### config.mk
export PLATFORM = ihp-sg13g2
export DESIGN_NAME = age_nloop
export DESIGN_NICKNAME = d
export VERILOG_FILES = /design/src/rtl/age_nloop_pkg.sv /design/src/rtl/age_nloop_loop_ctr.sv /design/src/rtl/age_nloop.sv
export SDC_FILE = /design/constraint.sdc
export NUM_CORES = 1
export LEC_CHECK = 0
export BUFFER_PORTS_ARGS = -buffer_cell sg13g2_buf_2
export CAP_MARGIN = 25
export CORE_MARGIN = 20
export CORE_UTILIZATION = 30
export DETAILED_ROUTE_END_ITERATION = 10
export GPL_ROUTABILITY_DRIVEN = 1
export PLACE_DENSITY = 0.49
export SETUP_SLACK_MARGIN = 0.05
export SYNTH_ARGS = -nofsm -noshare
export SYNTH_HDL_FRONTEND = slang
export SYNTH_SLANG_ARGS = --single-unit
### constraint.sdc
create_clock -name clk_i -period 4.65 [get_ports clk_i]
set_input_delay 0.465 -clock clk_i [delete_from_list [all_inputs] [get_ports clk_i]]
set_output_delay 0.465 -clock clk_i [all_outputs]
set_load 0.02 [all_outputs]
### src/rtl/age_nloop_pkg.sv
// Shared types for the nested-loop address generator:
// FSM encoding, latched configuration and per-beat sidebands.
package age_nloop_pkg;

  localparam int unsigned AGE_N_DIMS     = 3;
  localparam int unsigned NBIT_FLAT_ADDR = 20;

  typedef enum logic [1:0] {
    AGE_IDLE  = 2'd0,
    AGE_RUN   = 2'd1,
    AGE_DRAIN = 2'd2,
    AGE_DONE  = 2'd3
  } age_state_e;

  typedef struct packed {
    logic [3:0] log2_block;
    logic       lns;
    logic       acc_mode;
  } age_cfg_t;

  typedef struct packed {
    logic valid;
    logic last;
    logic acc_last;
    logic lns;
  } age_beat_t;

endpackage

### src/rtl/age_nloop_loop_ctr.sv
// N-deep odometer: dim 0 fastest, each dim wraps after bound-1.
// last_o marks the final tuple; inner_wrap_o marks dim 0 at bound-1.
module age_loop_ctr
  import age_nloop_pkg::*;
#(
  parameter int unsigned N_DIMS  = AGE_N_DIMS,
  parameter int unsigned NBIT_IV = 8
) (
  input  logic                      clk_i,
  input  logic                      rst_i,
  input  logic                      clr_i,
  input  logic                      en_i,
  input  logic [N_DIMS*NBIT_IV-1:0] bounds_i,
  output logic [N_DIMS*NBIT_IV-1:0] iv_o,
  output logic                      inner_wrap_o,
  output logic                      last_o
);

  logic [N_DIMS*NBIT_IV-1:0] iv_q, iv_d;
  logic [N_DIMS:0]           carry;
  logic [N_DIMS-1:0]         at_max;

  always_comb begin
    iv_d     = iv_q;
    carry    = '0;
    at_max   = '0;
    carry[0] = 1'b1;
    for (int k = 0; k < N_DIMS; k++) begin
      at_max[k] = iv_q[k*NBIT_IV +: NBIT_IV] ==
                  bounds_i[k*NBIT_IV +: NBIT_IV] - NBIT_IV'(1);
      carry[k+1] = carry[k] & at_max[k];
      if (carry[k])
        iv_d[k*NBIT_IV +: NBIT_IV] = at_max[k] ? '0 :
          iv_q[k*NBIT_IV +: NBIT_IV] + NBIT_IV'(1);
    end
  end

  always_ff @(posedge clk_i) begin
    if (rst_i || clr_i) iv_q <= '0;
    else if (en_i)      iv_q <= iv_d;
  end

  assign iv_o         = iv_q;
  assign inner_wrap_o = at_max[0];
  assign last_o       = carry[N_DIMS];

endmodule

### src/rtl/age_nloop.sv
// Three-stage nested-loop address generator with block-cyclic
// bank split, valid/ready output, abort and done pulse.
module age_nloop
  import age_nloop_pkg::*;
#(
  parameter int unsigned N_DIMS      = AGE_N_DIMS,
  parameter int unsigned NBIT_IV     = 8,
  parameter int unsigned NBIT_STRIDE = 16,
  parameter int unsigned NBIT_FLAT   = NBIT_FLAT_ADDR,
  parameter int unsigned N_BANKS     = 8,
  parameter int unsigned NBIT_ADDR   = 16,
  parameter int unsigned LOG_N_BANKS = $clog2(N_BANKS),
  parameter int unsigned NBIT_LNB    = $clog2(LOG_N_BANKS + 1)
) (
  input  logic                          clk_i,
  input  logic                          rst_i,
  input  logic                          start_i,
  input  logic                          abort_i,
  input  logic [N_DIMS*NBIT_IV-1:0]     bounds_i,
  input  logic [N_DIMS*NBIT_STRIDE-1:0] strides_i,
  input  logic [NBIT_FLAT-1:0]          iv_const_i,
  input  logic [NBIT_LNB-1:0]           log2_n_banks_i,
  input  logic [LOG_N_BANKS-1:0]        start_bank_i,
  input  logic [3:0]                    log2_block_i,
  input  logic                          lns_i,
  input  logic                          acc_mode_i,
  input  logic                          ready_i,
  output logic                          valid_o,
  output logic [NBIT_ADDR-1:0]          addr_o,
  output logic [N_BANKS-1:0]            bank_o,
  output logic [LOG_N_BANKS-1:0]        bank_idx_o,
  output logic                          lns_o,
  output logic                          last_o,
  output logic                          acc_last_o,
  output logic                          busy_o,
  output logic                          done_o
);

  localparam logic [1:0] S_IDLE  = AGE_IDLE;
  localparam logic [1:0] S_RUN   = AGE_RUN;
  localparam logic [1:0] S_DRAIN = AGE_DRAIN;
  localparam logic [1:0] S_DONE  = AGE_DONE;

  logic [1:0] state_q, state_d;

  age_cfg_t                      cfg_q;
  logic [N_DIMS*NBIT_IV-1:0]     bounds_q;
  logic [N_DIMS*NBIT_STRIDE-1:0] strides_q;
  logic [NBIT_FLAT-1:0]          const_q;
  logic [NBIT_LNB-1:0]           nbanks_q;
  logic [LOG_N_BANKS-1:0]        sbank_q;

  logic [N_DIMS*NBIT_IV-1:0] iv;
  logic inner_wrap, ctr_last;
  logic en, issue, launch, any_zero;

  age_beat_t            s1_q, s2_q;
  logic [NBIT_FLAT-1:0] sum_c, s1_sum_q, s2_f_q;

  logic [4:0]             sh_hi;
  logic [LOG_N_BANKS-1:0] bmask, bidx_c;
  logic [NBIT_ADDR-1:0]   addr_c;
  logic [N_BANKS-1:0]     bank_d;

  // A held output beat freezes the whole pipe, counters included.
  assign en     = !(valid_o && !ready_i);
  assign issue  = (state_q == S_RUN) && en;
  assign launch = (state_q == S_IDLE) && start_i && !abort_i;

  always_comb begin
    any_zero = 1'b0;
    for (int k = 0; k < N_DIMS; k++)
      if (bounds_i[k*NBIT_IV +: NBIT_IV] == '0) any_zero = 1'b1;
  end

  always_comb begin
    state_d = state_q;
    unique case (state_q)
      S_IDLE:  if (start_i) state_d = any_zero ? S_DONE : S_RUN;
      S_RUN:   if (issue && ctr_last) state_d = S_DRAIN;
      S_DRAIN: if (!s1_q.valid && !s2_q.valid && !valid_o)
                 state_d = S_DONE;
      S_DONE:  state_d = S_IDLE;
      default: state_d = S_IDLE;
    endcase
    if (abort_i) state_d = S_IDLE;
  end

  always_ff @(posedge clk_i) begin
    if (rst_i) state_q <= S_IDLE;
    else       state_q <= state_d;
  end

  always_ff @(posedge clk_i) begin
    if (rst_i) begin
      cfg_q     <= '0;
      bounds_q  <= '0;
      strides_q <= '0;
      const_q   <= '0;
      nbanks_q  <= '0;
      sbank_q   <= '0;
    end else if (launch) begin
      cfg_q     <= '{log2_block: log2_block_i,
                     lns: lns_i, acc_mode: acc_mode_i};
      bounds_q  <= bounds_i;
      strides_q <= strides_i;
      const_q   <= iv_const_i;
      nbanks_q  <= log2_n_banks_i;
      sbank_q   <= start_bank_i;
    end
  end

  age_loop_ctr #(
    .N_DIMS  (N_DIMS),
    .NBIT_IV (NBIT_IV)
  ) u_ctr (
    .clk_i        (clk_i),
    .rst_i        (rst_i),
    .clr_i        (launch),
    .en_i         (issue),
    .bounds_i     (bounds_q),
    .iv_o         (iv),
    .inner_wrap_o (inner_wrap),
    .last_o       (ctr_last)
  );

  always_comb begin
    sum_c = '0;
    for (int k = 0; k < N_DIMS; k++)
      sum_c = sum_c +
        NBIT_FLAT'(iv[k*NBIT_IV +: NBIT_IV]) *
        NBIT_FLAT'(strides_q[k*NBIT_STRIDE +: NBIT_STRIDE]);
  end

  // Block-cyclic split: block index picks the bank, the rest folds
  // into the intra-bank address around the in-block offset.
  always_comb begin
    sh_hi  = 5'(cfg_q.log2_block) + 5'(nbanks_q);
    bmask  = ~({LOG_N_BANKS{1'b1}} << nbanks_q);
    bidx_c = (LOG_N_BANKS'(s2_f_q >> cfg_q.log2_block) + sbank_q)
             & bmask;
    addr_c = NBIT_ADDR'(((s2_f_q >> sh_hi) << cfg_q.log2_block) |
             (s2_f_q & ~({NBIT_FLAT{1'b1}} << cfg_q.log2_block)));
    bank_d = '0;
    bank_d[bidx_c] = 1'b1;
  end

  always_ff @(posedge clk_i) begin
    if (rst_i || abort_i) begin
      s1_q       <= '0;
      s2_q       <= '0;
      valid_o    <= 1'b0;
      last_o     <= 1'b0;
      acc_last_o <= 1'b0;
      lns_o      <= 1'b0;
    end else if (en) begin
      s1_q <= '{valid:    issue,
                last:     issue & ctr_last,
                acc_last: issue & cfg_q.acc_mode & inner_wrap,
                lns:      cfg_q.lns};
      s2_q <= s1_q;
      {valid_o, last_o, acc_last_o, lns_o} <= s2_q;
    end
  end

  always_ff @(posedge clk_i) begin
    if (rst_i) begin
      s1_sum_q   <= '0;
      s2_f_q     <= '0;
      addr_o     <= '0;
      bank_idx_o <= '0;
      bank_o     <= '0;
    end else if (en && !abort_i) begin
      s1_sum_q   <= sum_c;
      s2_f_q     <= s1_sum_q + const_q;
      addr_o     <= addr_c;
      bank_idx_o <= bidx_c;
      bank_o     <= bank_d;
    end
  end

  assign busy_o = state_q != S_IDLE;
  assign done_o = state_q == S_DONE;

endmodule

# After elaboration in Yosys (flattened, before gate mapping)
# Cells that the tools add are included.
dict set report op_classes {
  n_mul 3
  eq_ne 9
  n_mux 13
  n_lt_le_gt_ge 2
  add_sub_neg 11
  n_reduce_logical 26
  n_bitwise 10
  n_shift 5
}
# op n
set ops {}
lappend ops {{20-bit adder} 3}
lappend ops {{8-bit by 16-bit multiplier with 20-bit output} 3}
lappend ops {{8-bit by 1-bit adder with 8-bit output (second input constant)} 3}
lappend ops {{8-bit equality test} 3}
lappend ops {{8-bit logical NOT} 3}
lappend ops {{8-bit 2-to-1 mux} 3}
lappend ops {{8-bit by 1-bit subtractor with 8-bit output (second input constant)} 3}
lappend ops {{20-bit by 4-bit left shift with 16-bit output} 1}
lappend ops {{20-bit by 4-bit left shift with 16-bit output (first input constant)} 1}
lappend ops {{20-bit by 4-bit right shift with 3-bit output} 1}
lappend ops {{20-bit by 5-bit right shift with 20-bit output} 1}
lappend ops {{16-bit bitwise AND} 1}
lappend ops {{16-bit NOT} 1}
lappend ops {{16-bit OR} 1}
lappend ops {{1-bit logical AND} 9}
lappend ops {{2-bit 2-to-1 mux} 4}
lappend ops {{2-bit case mux with 4 select lines} 1}
lappend ops {{1-bit logical NOT} 6}
lappend ops {{4-bit by 2-bit adder with 5-bit output} 1}
lappend ops {{1-bit bitwise AND} 5}
lappend ops {{2-bit equality test (second input constant)} 2}
lappend ops {{3-bit by 4-bit less-than comparator with 1-bit output (second input constant)} 1}
lappend ops {{1-bit 2-to-1 mux} 4}
lappend ops {{2-bit inequality test (second input constant)} 2}
lappend ops {{14 further kinds} 16}
dict set report totals {
  wordCells 108
  reg_bits 208
  out_inout_bits 33
  in_bits 108
}

# Logic depth before layout (Yosys ltp)
# Gate-level depths: netlist (run 1).
dict set report depth {
  depth_word 7
  ltp_mapped 34
  mapped_depth_nobuf 25
}

# Cells and area by module
# From an unflattened synthesis (run 1), not the netlist that was laid out.
dict set report unflattened {
  cells_unflattened 4180
  area_unflattened_um2 50125.0
}
# module n_inst area_each_um2 cells_each seq_area_each_um2
set by_module_without_submodules {}
lappend by_module_without_submodules {age_nloop 1 46478.6 3908 9013.9}
lappend by_module_without_submodules {age_loop_ctr 1 3646.4 272 1175.7}

# Worst setup path before layout (run 1)
# No wires, ideal clock.
dict set report synth_path {
  path_kind {register -> register}
  startpoint {register strides_q[19]}
  endpoint {register s1_sum_q[18]}
  path_buffers 4
  slack_ns 1.046
  arrival_time_ns 3.480
  path_stages_with_launch 30
  t_required_ns 4.526
  cell_sequence {dfrbpq_1 buf_8 buf_4 nand4_1 o21ai_1 xor2_1 xnor2_1 xnor2_1 xnor2_1 xnor2_1 mux2_1 nor3_2 or2_1 buf_2 mux2_1 nand4_1 xnor2_1 o21ai_1 nor4_2 o21ai_1 a22oi_1 o21ai_1 a21o_2 buf_8 a21oi_2 o21ai_1 a22oi_1 xnor2_1 nand2_1 a21oi_2}
}
dict set report synth_via {
  elab_chain_cells 3
}
# element line_no
set synth_rtl {}
lappend synth_rtl {{start: declaration} age_nloop.sv:48} ;# logic [N_DIMS*NBIT_STRIDE-1:0] strides_q;
lappend synth_rtl {{start signal: assignment} age_nloop.sv:106} ;# strides_q <= strides_i;
lappend synth_rtl {{8-bit by 16-bit multiplier with 20-bit output} age_nloop.sv:131} ;# NBIT_FLAT'(iv[k*NBIT_IV +: NBIT_IV]) *
lappend synth_rtl {{20-bit adder (2 in a row)} age_nloop.sv:130} ;# sum_c = sum_c +
lappend synth_rtl {{end signal: assignment} age_nloop.sv:174} ;# s1_sum_q <= sum_c;
lappend synth_rtl {{end: declaration} age_nloop.sv:58} ;# logic [NBIT_FLAT-1:0] sum_c, s1_sum_q, s2_f_q;
# Every way passes these cells.
# A chain may end at the register's enable or synchronous reset.

# Final worst setup path (run 1)
dict set report layout_path {
  startpoint {register u_ctr.iv_q[19] (netlist: u_ctr.iv_o[19])}
  endpoint {register s1_sum_q[18]}
}
dict set report layout_via {
  elab_chain_cells 2
}
# element line_no
set layout_rtl {}
lappend layout_rtl {{start: declaration} age_nloop_loop_ctr.sv:19} ;# logic [N_DIMS*NBIT_IV-1:0] iv_q, iv_d;
lappend layout_rtl {{start signal: assignment} age_nloop_loop_ctr.sv:40} ;# else if (en_i) iv_q <= iv_d;
lappend layout_rtl {{8-bit by 16-bit multiplier with 20-bit output} age_nloop.sv:131}
lappend layout_rtl {{20-bit adder} age_nloop.sv:130}
# Every way passes these cells.

==> results of run 1 <==
==> flip-flops by register name, summed over array words and instances, names as in the netlist, 2 cells and up <==
register	count
s1_sum_q	20
bank_idx_o	3
strides_q	48
s2_q	4
s1_q	4
bounds_q	24
u_ctr.iv_o	24
const_q	20
state_q	2
nbanks_q	2
cfg_q	6
sbank_q	3
bank_o	8
s2_f_q	20
addr_o	16
==> worst max-delay path: cells and delay by family, from the launching register on <==
| family | cells | cell delay [ns] |
|---|---|---|
| AOI/OAI and AO/OA | 13 | 1.81 |
| buffers and inverters | 3 | 0.47 |
| and+or+nand+nor | 4 | 0.38 |
| xor gates and xnor gates | 8 | 1.27 |
| DFF | 1 | 0.19 |
==> synthesized netlist by cell type (2+ instances only) <==
| master | count |
|---|---|
| sg13g2_buf_2 | 52 |
| sg13g2_buf_8 | 44 |
| sg13g2_nand2b_1 | 59 |
| sg13g2_nor2_1 | 277 |
| sg13g2_nor3_1 | 46 |
| sg13g2_nor4_1 | 13 |
| sg13g2_dfrbpq_1 | 208 |
| sg13g2_a21oi_1 | 333 |
| sg13g2_nand4_1 | 47 |
| sg13g2_buf_4 | 31 |
| sg13g2_nand3_1 | 62 |
| sg13g2_nor2b_1 | 44 |
| sg13g2_and3_1 | 14 |
| sg13g2_and4_1 | 5 |
| sg13g2_nand2b_2 | 2 |
| sg13g2_xnor2_1 | 537 |
| sg13g2_a21oi_2 | 9 |
| sg13g2_a221oi_1 | 25 |
| sg13g2_or4_1 | 5 |
| sg13g2_xor2_1 | 188 |
| sg13g2_and2_1 | 131 |
| sg13g2_nand2_1 | 890 |
| sg13g2_or3_1 | 13 |
| sg13g2_or2_1 | 108 |
| sg13g2_a21o_1 | 74 |
| sg13g2_buf_16 | 4 |
| sg13g2_nand2_2 | 8 |
| sg13g2_buf_1 | 279 |
| sg13g2_inv_1 | 75 |
| sg13g2_o21ai_1 | 329 |
| sg13g2_nand3b_1 | 18 |
| sg13g2_a22oi_1 | 68 |
| sg13g2_mux2_1 | 82 |
| sg13g2_mux4_1 | 14 |
==> where the power goes <==
group	total, uW	internal, uW	switching [uW]
sequential	2550	2500	49.6
clock	1660	1040	614
combinational	419	168	251
total	4620	3700	914
==> stage by stage <==
step                instance area [um^2]  hold slack, ns  setup slack, ns  instances
floorplan                          51100           0.271             1.05       4306
global placement                   50200           0.284            0.228       4309
detailed placement                 50200           0.288            0.226       4309
CTS                                51800           0.270            0.216       4345
global route                       52200           0.261           0.0156       4393
finish                             52200           0.292            0.411       4393
==> routing by layer <==
metal,vias to the layer above,part of all wire (%)
Metal1,13900,-
Metal2,11500,52
Metal3,321,46
Metal4,4,2.0
Metal5,-,0.036
==> cell usage in the layout, fill, tap and decap left out, drive strengths merged <==
cell,count
xnor2,537
tiehi,208
a221oi,25
or3,13
xor2,188
mux4,14
mux2,82
and2,131
inv,78
nor4,14
or4,5
a21o,75
a22oi,68
or2,108
nor2,278
and3,14
nand4,47
nand2b,61
a21oi,342
nand3b,18
o21ai,329
buf,494
nor2b,44
nor3,47
dfrbpq,208
and4,5
nand3,62
nand2,898
==> path summary, 6_finish.rpt <==
kind | start | end | slack [ns]
min reg2reg | s2_q[1] | s2_q[1] | 0.29
max | u_ctr.iv_o[19] | s1_sum_q[18] | 0.41
min | s2_q[1] | s2_q[1] | 0.29
max reg2reg | u_ctr.iv_o[19] | s1_sum_q[18] | 0.41
==> timing repair <==
item	in CTS	in global routing
endpoints found under the setup margin	0	4
setup buffers	0	48
gates resized for setup	0	9
==> cell families (layout without fill, tap and decap cells) <==
kind of cell / Yosys count / after routing
AO/OA/AOI/OAI: 839 / 839
buffers and inverters: 485 / 572
other: 1 / 208
AND/OR/NAND/NOR: 1745 / 1745
flip-flops: 208 / 208
XOR/XNOR: 725 / 725
multiplexers: 96 / 96
==> layout make-up <==
cell class | instances | area, um^2 | share of cell area [%]
clock buffers | 33 | 1500 | 2.87
clock inverters | 3 | 25.4 | 0.0487
inverters | 75 | 408 | 0.783
multi-input cells | 3405 | 34800 | 66.8
flip-flops and latches | 208 | 10200 | 19.5
tie cells | 208 | 1510 | 2.89
repair buffers | 461 | 3690 | 7.08
==> results.txt, run 1 <==
The die is 447 um tall. In the synthesized netlist the dominant register cell turns out to be sg13g2_dfrbpq_1. After routing, the total negative slack on setup checks comes to 0 ns.

Global routing finished with a remaining overflow of 0. The number of max-slew violations in the final report came out at 0. By startpoint and endpoint, the worst setup path is classified as reg -> reg. Overall power consumption after layout is estimated at 4620 uW. Across the run, the number of max-cap violations was 0.

Critical path's slowest cell: sg13g2_o21ai_1. The H-tree was split into 2 levels. The root buffer cell chosen for the clock tree is sg13g2_buf_16.

Pin placement for this block handled 141 I/O pins. The clock period could shrink to 4.24 ns. The tightest min-delay check is of the reg -> reg type. The logs give 11200 for the number of fill cells in the layout and 49600 um^2 for the cell area after technology mapping. The initialized floorplan defines 106 standard-cell rows. The number of distinct library cell variants in the gate-level netlist after synthesis was 39; the average routed wire per standard cell was 25.8 um.

The number of buffers between clock root and the deepest sink was 3; the worst supply voltage drop on vdd was 2900 uV. The count of nets left with antenna violations once routing finished came out at 0. The floorplan step defined a die boundary enclosing 199000 um^2. For the synthesized netlist cell count, the log shows 4099. Dominant cell type by count on the critical path: sg13g2_o21ai_1.

The number of input and output port buffers inserted came out at 140. The number of antenna violations at the first check in global routing is 0. The die is 447 um wide. Summing the areas of all compound-gate instances in the mapped netlist gives 16.5% of the synthesized area. In this run the biggest area consumer among cell types represents 20.5% of the synthesized area.

The simple-gate area share of the yosys netlist is 28.4%, and the yosys synthesis warning count is 1. By area, the combinational part of the netlist is dominated by simple AND/OR/NAND/NOR gates. The detailed router put a total of 59500 um of wire on Metal2. The final count of hold timing violations came out at 0. The synthesized design contains 208 register bits. The worst setup path is launched from a flop. By area the synthesized netlist is led by sg13g2_dfrbpq_1 (21%), sg13g2_xnor2_1 (16%), sg13g2_nand2_1 (13%).

Routed via count divided by cell count: 5.84. The tools report the sequential-to-total area share from yosys stat as 20.5%. For the placed wire-length estimate, the log shows 95600 um. Detailed routing inserted a total of 25700 vias. The flow ran to the end, and the final reports show no timing, DRC or antenna violations. In this run the worst path has a maximum fanout of 8.

The number of well-tap cells placed is 0, and the global-route track usage on Metal2 is 17.0%. Hold repair after CTS inserted 0 buffers. For the worst setup path, the data arrival time is 4.40 ns.

The routability-driven placement congestion ratio came out at 0.498. The share of the synthesized netlist area taken by xor and xnor gates was 21.2%. Power spread over the standard cell area amounts to 88.6 nW/um^2. The analysis attributes to cell leakage a power of 7.05 uW. The logs give 12.1% for the global-route Metal3 utilization and 0.28 ns for the source-to-sink clock delay at the later pin of the worst-skew pair.

The first routing iteration left 1063 violations. The clock net in this run drives a total of 208 sinks. The actual slew at the worst max-slew pin is 1.18 ns, and the peak per-stage delay on the critical path is 0.24 ns. After detailed routing, the total wire length is 113000 um.

The routed design uses 2260 um of Metal4 wire. A synthesized cell averages 12.1 um^2. The data required time of the worst path was 4.81 ns. Number of global-route vias before repair: 25700. Counting instances, the worst hold path has a depth of 2. Of the available clock period, the critical path in the final layout requires 91.2%.

After synthesis, the share of cell area in mux cells is 4.08%. The logs give 0 for the number of antenna cells inserted and 9 for the maximum number of pins on one net before global-route repair. Metal2 is the most crowded layer. STA classifies the critical path endpoint as a flop.

The CTS buffer count was 32. Static timing analysis puts the maximum clock frequency at 236 MHz. Counting cells, the worst reg-to-reg path comes to 28. Setup violations remaining at the end of the flow were counted as 0. The total area inside the core boundary comes to 163000 um^2. For the number of max-fanout violations in the final report, the log shows 0. The first global-routing pass estimated 173000 um of wire. The fraction of layout instances using a drive strength above 1 came out at 5.28%. Compared with the post-synthesis result, the final layout area differs by 5.15%.

After detailed routing, the Metal3 layer carries 51600 um of wire. TritonCTS built the clock tree. In the global route stage, Metal4 resource usage came out at 0.106%. Measured against its own limit, the worst slew margin works out to 53.1%. For this run, the share of the core covered by cells in the final layout is 32.1%.

Of all cell types, the one taking the most synthesized area is sg13g2_dfrbpq_1. The aggregate global-route resource usage is 7.19%, and the clock-pin slew reported for the worst setup and hold paths after clock tree synthesis is 0.03 ns. The final-stage net count came out at 4499. For this configuration, the core starts out at a cell density of 30.5%.

The clock arrives with 0.0231 ns of skew. The detailed-routing iteration count for the pre-antenna-repair pass is 5. After detailed routing, the number of remaining DRC violations is 0. Setup repair after global routing left no endpoint under its margin.
Power figures use the tool's default switching activity.
==> inputs of run 2 (changes only) <==
- CORE_ASPECT_RATIO: not set -> 0.7
==> run 2 against run 1 <==
Sequential share of layout area about the same. Worst hold slack better by 0.0016 ns. Fmax fell by 0.32%. Design area hardly changed.
==> results.txt, run 2 (synthesis gave the netlist of run 1 again) <==
Setup violations remaining at the end of the flow were counted as 0. Clock-pin slew was measured on the worst setup and hold paths at 0.03 ns. The number of max-slew violations in the final report is 0.

VDD sags by at most 6290 uV. The finished cells cover 52200 um^2. From left edge to right edge, the die measures 526 um. The layout has 11300 filler cells. Data required time of the worst path: 4.80 ns.

The worst hold path belongs to the class reg -> reg. At the end of the flow, the number of nets in the layout was 4502. Number of max-fanout violations in the final report: 0. The flow ran to the end, and the final reports show no timing, DRC or antenna violations. The sequential share of power was 55.1%. The fraction of layout instances using a drive strength above 1 is 5.53%, and the number of buffer and inverter instances along the worst setup path is 3.

Power spread over the standard cell area amounts to 88.7 nW/um^2. The highest net fanout along the worst path is 8, and the worst max-slew margin expressed relative to the limit is 68.0%. The total overflow left after global routing is 0. Critical path's slowest cell: sg13g2_dfrbpq_1. For the Metal4 wirelength from detailed routing, the log shows 1080 um.

Net switching power of the design: 924 uW. The die covers 200000 um^2. Relative to the synthesized area, the layout overhead comes to 5.22%. The congestion estimate from routability-driven global placement came to 0.505.

The total wire length is 115000 um, and the routed via count divided by cell count is 5.82. The detailed router finished its first iteration with 841 violations. The die boundary height is 380 um, and the area of placed instances is 50200 um^2. The first global-routing pass estimated 173000 um of wire.

In the final routing, the length of wire on Metal2 measures 52700 um. The run gives 89 as the count of standard-cell rows. Leaving out fill and tap cells, the most frequent cells in the layout are sg13g2_nand2_1 (890), sg13g2_xnor2_1 (537), sg13g2_a21oi_1 (331). Of the available clock period, the critical path in the final layout requires 91.5%.

Number of global-route vias before repair: 26300. The worst setup path is launched from a flop. The tool flagged a number of max-cap violations equal to 0. STA puts the critical path data arrival time at 4.40 ns. The leakage power was 7.09 uW; the number of sinks on the clock net was 208. Dividing the detail-routed wire length by the instance count gives 26.1 um. Endpoint type of the worst setup path: a flop. The number of antenna violations at the first check in global routing is 0, and the number of routed nets with antenna violations is 0. The maximum number of pins on one net before global-route repair is 9. TritonCTS built the clock tree. The run gives 31.9% as the utilization after layout.

The number of flip-flops in the largest register came out at 48. The first detailed-routing pass ran for 4 iterations. The number of buffers between clock root and the deepest sink is 3, and the number of antenna cells inserted is 0. The core region area is 163000 um^2. The actual slew at the worst max-slew pin was 0.803 ns. The kind of critical path was reg -> reg. The area used by sequential logic in the layout is 10200 um^2. The cell at the root of the clock tree is sg13g2_buf_16. Internal power: 3700 uW.

The number of input and output port buffers inserted came out at 140. Ranked by flip-flop count, first place goes to strides_q. Hold repair after CTS inserted 0 buffers. The residual DRC count was 0. During tapcell insertion the tool placed 0 well taps.

The source-to-sink clock delay at the later pin of the worst-skew pair was 0.28 ns. Summed over all nets, the half-perimeter wirelength after detailed placement is 96400 um. Among cell families on the critical path, the largest total delay comes from compound AO/OA/AOI/OAI gates.

The tools report the CTS buffer count as 31. Summing all multi-input logic gate instances after layout gives 34800 um^2. The final count of hold timing violations came out at 0.

The library cell used most frequently in the layout, excluding fill and tap cells, is sg13g2_nand2_1. Of the total power, combinational logic draws 9.1%. The largest single stage delay on the critical path is 0.25 ns.

The routed design could run at a clock period as short as 4.25 ns. For this design the top-level I/O count stands at 141. The tools report the peak clock frequency supported by timing as 235 MHz. The clock network burns 35.8% of the power. After layout, the design draws a total of 4630 uW. The wire length on Metal3 came out at 60800 um. Global routing used 7.19% of the available tracks across all layers. The total negative slack for setup checks is 0 ns, and the final worst clock skew is 0.0158 ns. Of the total power, the share spent switching nets is 20.0%. Across all layers, the routed design uses 25600 vias.

The initial cell density of the core is 30.3%, and the H-tree depth reported by CTS is 2. Setup repair after global routing left no endpoint under its margin.
[run 2: cell types whose count changed in the layout (fill, tap and decap cells not counted), moves of 2 or more]
| cell | change |
|---|---|
| sg13g2_a21oi_1 | -2 |
| sg13g2_inv_2 | -2 |
| sg13g2_a21oi_2 | +2 |
| sg13g2_buf_2 | +10 |
| sg13g2_buf_1 | -6 |
[run 2: metrics by stage]
step | setup slack (ns) | hold slack [ns] | instances
floorplan | 1.05 | 0.271 | 4306
global placement | 0.353 | 0.289 | 4303
global route | 0.0218 | 0.282 | 4394
CTS | 0.243 | 0.288 | 4336
detailed placement | 0.285 | 0.289 | 4303
finish | 0.397 | 0.294 | 4394
[run 2: worst paths after layout]
path | startpoint | end | slack [ns] | cells after the start
setup / recovery | strides_q[1] | s1_sum_q[18] | 0.40 | 27
hold / removal | cfg_q[0] | s1_q[1] | 0.29 | 2
setup reg to reg | strides_q[1] | s1_sum_q[18] | 0.40 | 27
hold reg to reg | cfg_q[0] | s1_q[1] | 0.29 | 2
[run 2: what timing repair did]
action	4_1_cts	5_1_grt
setup buffers	0	58
endpoints found under the hold margin	0	0
setup endpoints to repair	0	4
gates resized for setup	0	18
[run 2: metal layers]
layer	GRT usage, %	up-vias	share of wire [%]
Metal1	-	13900	-
Metal2	14.4	11500	46
Metal3	14.3	193	53
Metal4	0.0105	2	0.94
Metal5	0	-	0.028
[run 2: final cells by class]
cell class	count	share of cell area (%)
multi-input combinational	3405	66.8
clock buffer	33	2.87
inverter	75	0.782
tie	208	2.89
sequential	208	19.5
timing repair buffer	465	7.14
[run 2: power groups by stage]
stage	Combinational [uW]	Sequential (uW)	Clock (uW)
global placement	419	2570	0
detailed placement	419	2570	0
finish	421	2550	1660
floorplan	327	2530	0
CTS	420	2550	1690
global route	471	2560	1760
[run 2: tightest hold or removal path, stage by stage (launching register included)]
cell and delay, ns:
sg13g2_dfrbpq_1 0.17, sg13g2_a22oi_1 0.06, sg13g2_nor2_1 0.03
==> inputs of run 3 (changes only) <==
- CELL_PAD_IN_SITES_DETAIL_PLACEMENT: not set -> 0
- CELL_PAD_IN_SITES_GLOBAL_PLACEMENT: not set -> 2
- PLACE_DENSITY: 0.49 -> 0.7
==> run 3 against run 2 <==
Design area grew 0.34%. Sequential power is essentially flat. Critical endpoint is now s1_sum_q[9]. Critical path type unchanged. Highest routed layer is now Metal4. Non-clock buffer count grew 18.
==> results.txt, run 3 (synthesis gave the netlist of run 1 again) <==
The maximum number of pins on one net before global-route repair came out at 9. In this run the worst setup path begins at u_ctr.iv_o[11]. 141 I/O pins were placed. The number of clock buffers added by TritonCTS is 32. The die is 380 um tall. The global-route wire length before repair is 176000 um, and the number of max-fanout violations in the final report is 0. Across the run, the number of max-cap violations was 0. Critical path's slowest cell: sg13g2_dfrbpq_1. After legalization and detailed placement, the total HPWL measured 99600 um.

The routed via count divided by cell count was 5.77. TritonCTS built the clock tree. The number of max-slew violations in the final report is 0. The die is 526 um wide. Of all nets on the critical path, the largest fanout is 8. The repair_antennas step left the layout with diodes totalling 0. The tree is rooted in a sg13g2_buf_16. The critical path ends at s1_sum_q[9]. The routed design has 117000 um of wire. The design draws 4660 uW. The via count is 25500. The number of buffers between clock root and the deepest sink was 3. The routed design uses 808 um of Metal4 wire.

Once the floorplan was initialized, standard cells occupied 30.3% of the core. Number of routed nets with antenna violations: 0. Global routing used 7.36% of the available tracks. The final count of hold timing violations is 0. For the wire length on Metal3, the log shows 63300 um. The fraction of layout instances using a drive strength above 1 was 5.55%. The run finished with clean final reports.

Prior to clock tree synthesis, the placed netlist has a worst setup slack of 0.277 ns. The number of antenna violations at the first check in global routing was 0. The worst reg2reg path startpoint is u_ctr.iv_o[11].

The total setup violations reported at the end of the flow is 0. The dominant cell type by count on the critical path was sg13g2_buf_1. Setup repair after global routing left no endpoint under its margin.

Across all hold checks on the routed design, the worst slack comes to 0.293 ns. Clock latency on the worst-skew pair, taken at its later pin, is 0.28 ns. For this run the aggregate overflow at the end of global routing stands at 0. Data on the critical path is required at its endpoint by 4.78 ns. The logs give 0 for the number of well-tap cells placed and 2 for the H-tree depth reported by CTS.

Dividing total power by cell area gives a power density of 88.9 nW/um^2. For this design, the CTS-stage hold fixing added 0 buffers. Once layout is complete, the cells apart from fillers number 4415. The endpoint identified for the worst register-to-register timing path is s1_sum_q[9]. The kind of critical path is reg -> reg. The worst-case IR drop observed on VDD is 6420 uV. In the layout the commonest cells are sg13g2_nand2_1 (890), sg13g2_xnor2_1 (537), sg13g2_a21oi_1 (333). Clock tree synthesis found a total of 208 sinks.

The worst register-to-register path has a setup slack of 0.42 ns. For the worst setup path, the data arrival time is 4.36 ns. The die covers 200000 um^2. For this block, wires on Metal2 add up to 53100 um. Row generation in the floorplan step produced 89 rows.

Share of the clock period used by the worst path: 90.9%. The register with the most flip-flops in the layout has 48 of them. In the final design database the tool counted 4521 nets. The number of stages on the worst hold path is 2, and the layout overhead on the synthesized area is 5.58%. The starting DRC count in detailed routing is 764, and the residual DRC count is 0. The depth of the worst register-to-register path works out to 37.

After clock tree synthesis, the clock-pin slew on the worst setup and hold paths is 0.03 ns. Routability-driven placement finished with a final weighted congestion of 0.500. The number of input and output port buffers inserted was 140.

After detailed routing, the average wire length per cell comes to 26.6 um. Across all setup checks in the final design, the least slack found is 0.424 ns. STA classifies the critical path endpoint as a flop. The post-placement cell count is 4317, and the peak clock frequency supported by timing is 237 MHz.

Before antenna repair, the detailed router went through 5 iterations. The core region area came out at 163000 um^2. At the pin with the least slew margin, the transition time is 0.572 ns. The worst hold-check path type is reg -> reg. Counting flops per register, the top entry is strides_q. The number of fill cells in the layout is 11200, and the total negative slack for setup checks is 0 ns. Most common cell after layout, fill and taps aside: sg13g2_nand2_1.

The minimum clock period after layout was 4.23 ns. The detailed router used layers up to and including Metal4. In this design, the stage delay of the slowest critical-path cell is 0.26 ns. For this design the static power due to leakage is 7.09 uW. The number of global-route vias before repair was 26300; the final worst clock skew was 0.0151 ns. The worst max-slew margin expressed relative to the limit came out at 77.2%. The kind of launch point of the worst setup path is a flop.
==> run 3: cell types whose count changed in the layout (fill, tap and decap cells not counted), sizes merged <==
cell,change
inv,+2
buf,+19
==> run 3: power by group <==
group / internal [uW] / switching (uW)
Clock: 1060 / 611
Sequential: 2500 / 51.5
Combinational: 169 / 257
==> run 3: area by class of cell <==
type | count | area, um^2 | area share [%]
multi-input combinational | 3405 | 34800 | 66.5
sequential | 208 | 10200 | 19.5
timing repair buffer | 483 | 3850 | 7.36
clock buffer | 34 | 1540 | 2.95
tie | 208 | 1510 | 2.88
inverter | 75 | 408 | 0.780
clock inverter | 2 | 10.9 | 0.0208
==> run 3: worst min path at each step <==
stage | startpoint | endpoint | slack, ns
2_1_floorplan | s2_q[0] | s2_q[0] | 0.27
6_report | s2_q[1] | s2_q[1] | 0.29
4_1_cts | bounds_i[13] | bounds_q[13] | 0.28
3_3_place_gp | lns_o | lns_o | 0.28
3_5_place_dp | s2_q[1] | s2_q[1] | 0.29
5_1_grt | bounds_i[13] | bounds_q[13] | 0.28
==> run 3: per-stage QoR <==
| step | cell area, um^2 | util [%] |
|---|---|---|
| after global routing | 52400 | 32.0 |
| after floorplan | 51100 | - |
| final | 52400 | 32.0 |
| after global placement | 50300 | 30.8 |
| after detailed placement | 50300 | 30.8 |
| after CTS | 51800 | 31.7 |
==> run 3: layer usage <==
metal	up-vias	track usage [%]
Metal1	13900	-
Metal2	11400	14.4
Metal3	162	14.9
Metal4	0	0
Metal5	-	0
==> run 3: what timing repair did <==
action / in CTS / in global routing
gates resized for setup: 0 / 23
setup buffers: 0 / 62
setup endpoints to repair: 0 / 4
==> run 3: critical path, delay by kind of cell, from the launching register on <==
kind,cells,cell delay [ns]
and+or+nand+nor,11,1.17
buffers and inverters,16,1.37
xor gates and xnor gates,4,0.53
DFF,1,0.26
AOI/OAI and AO/OA,6,0.75
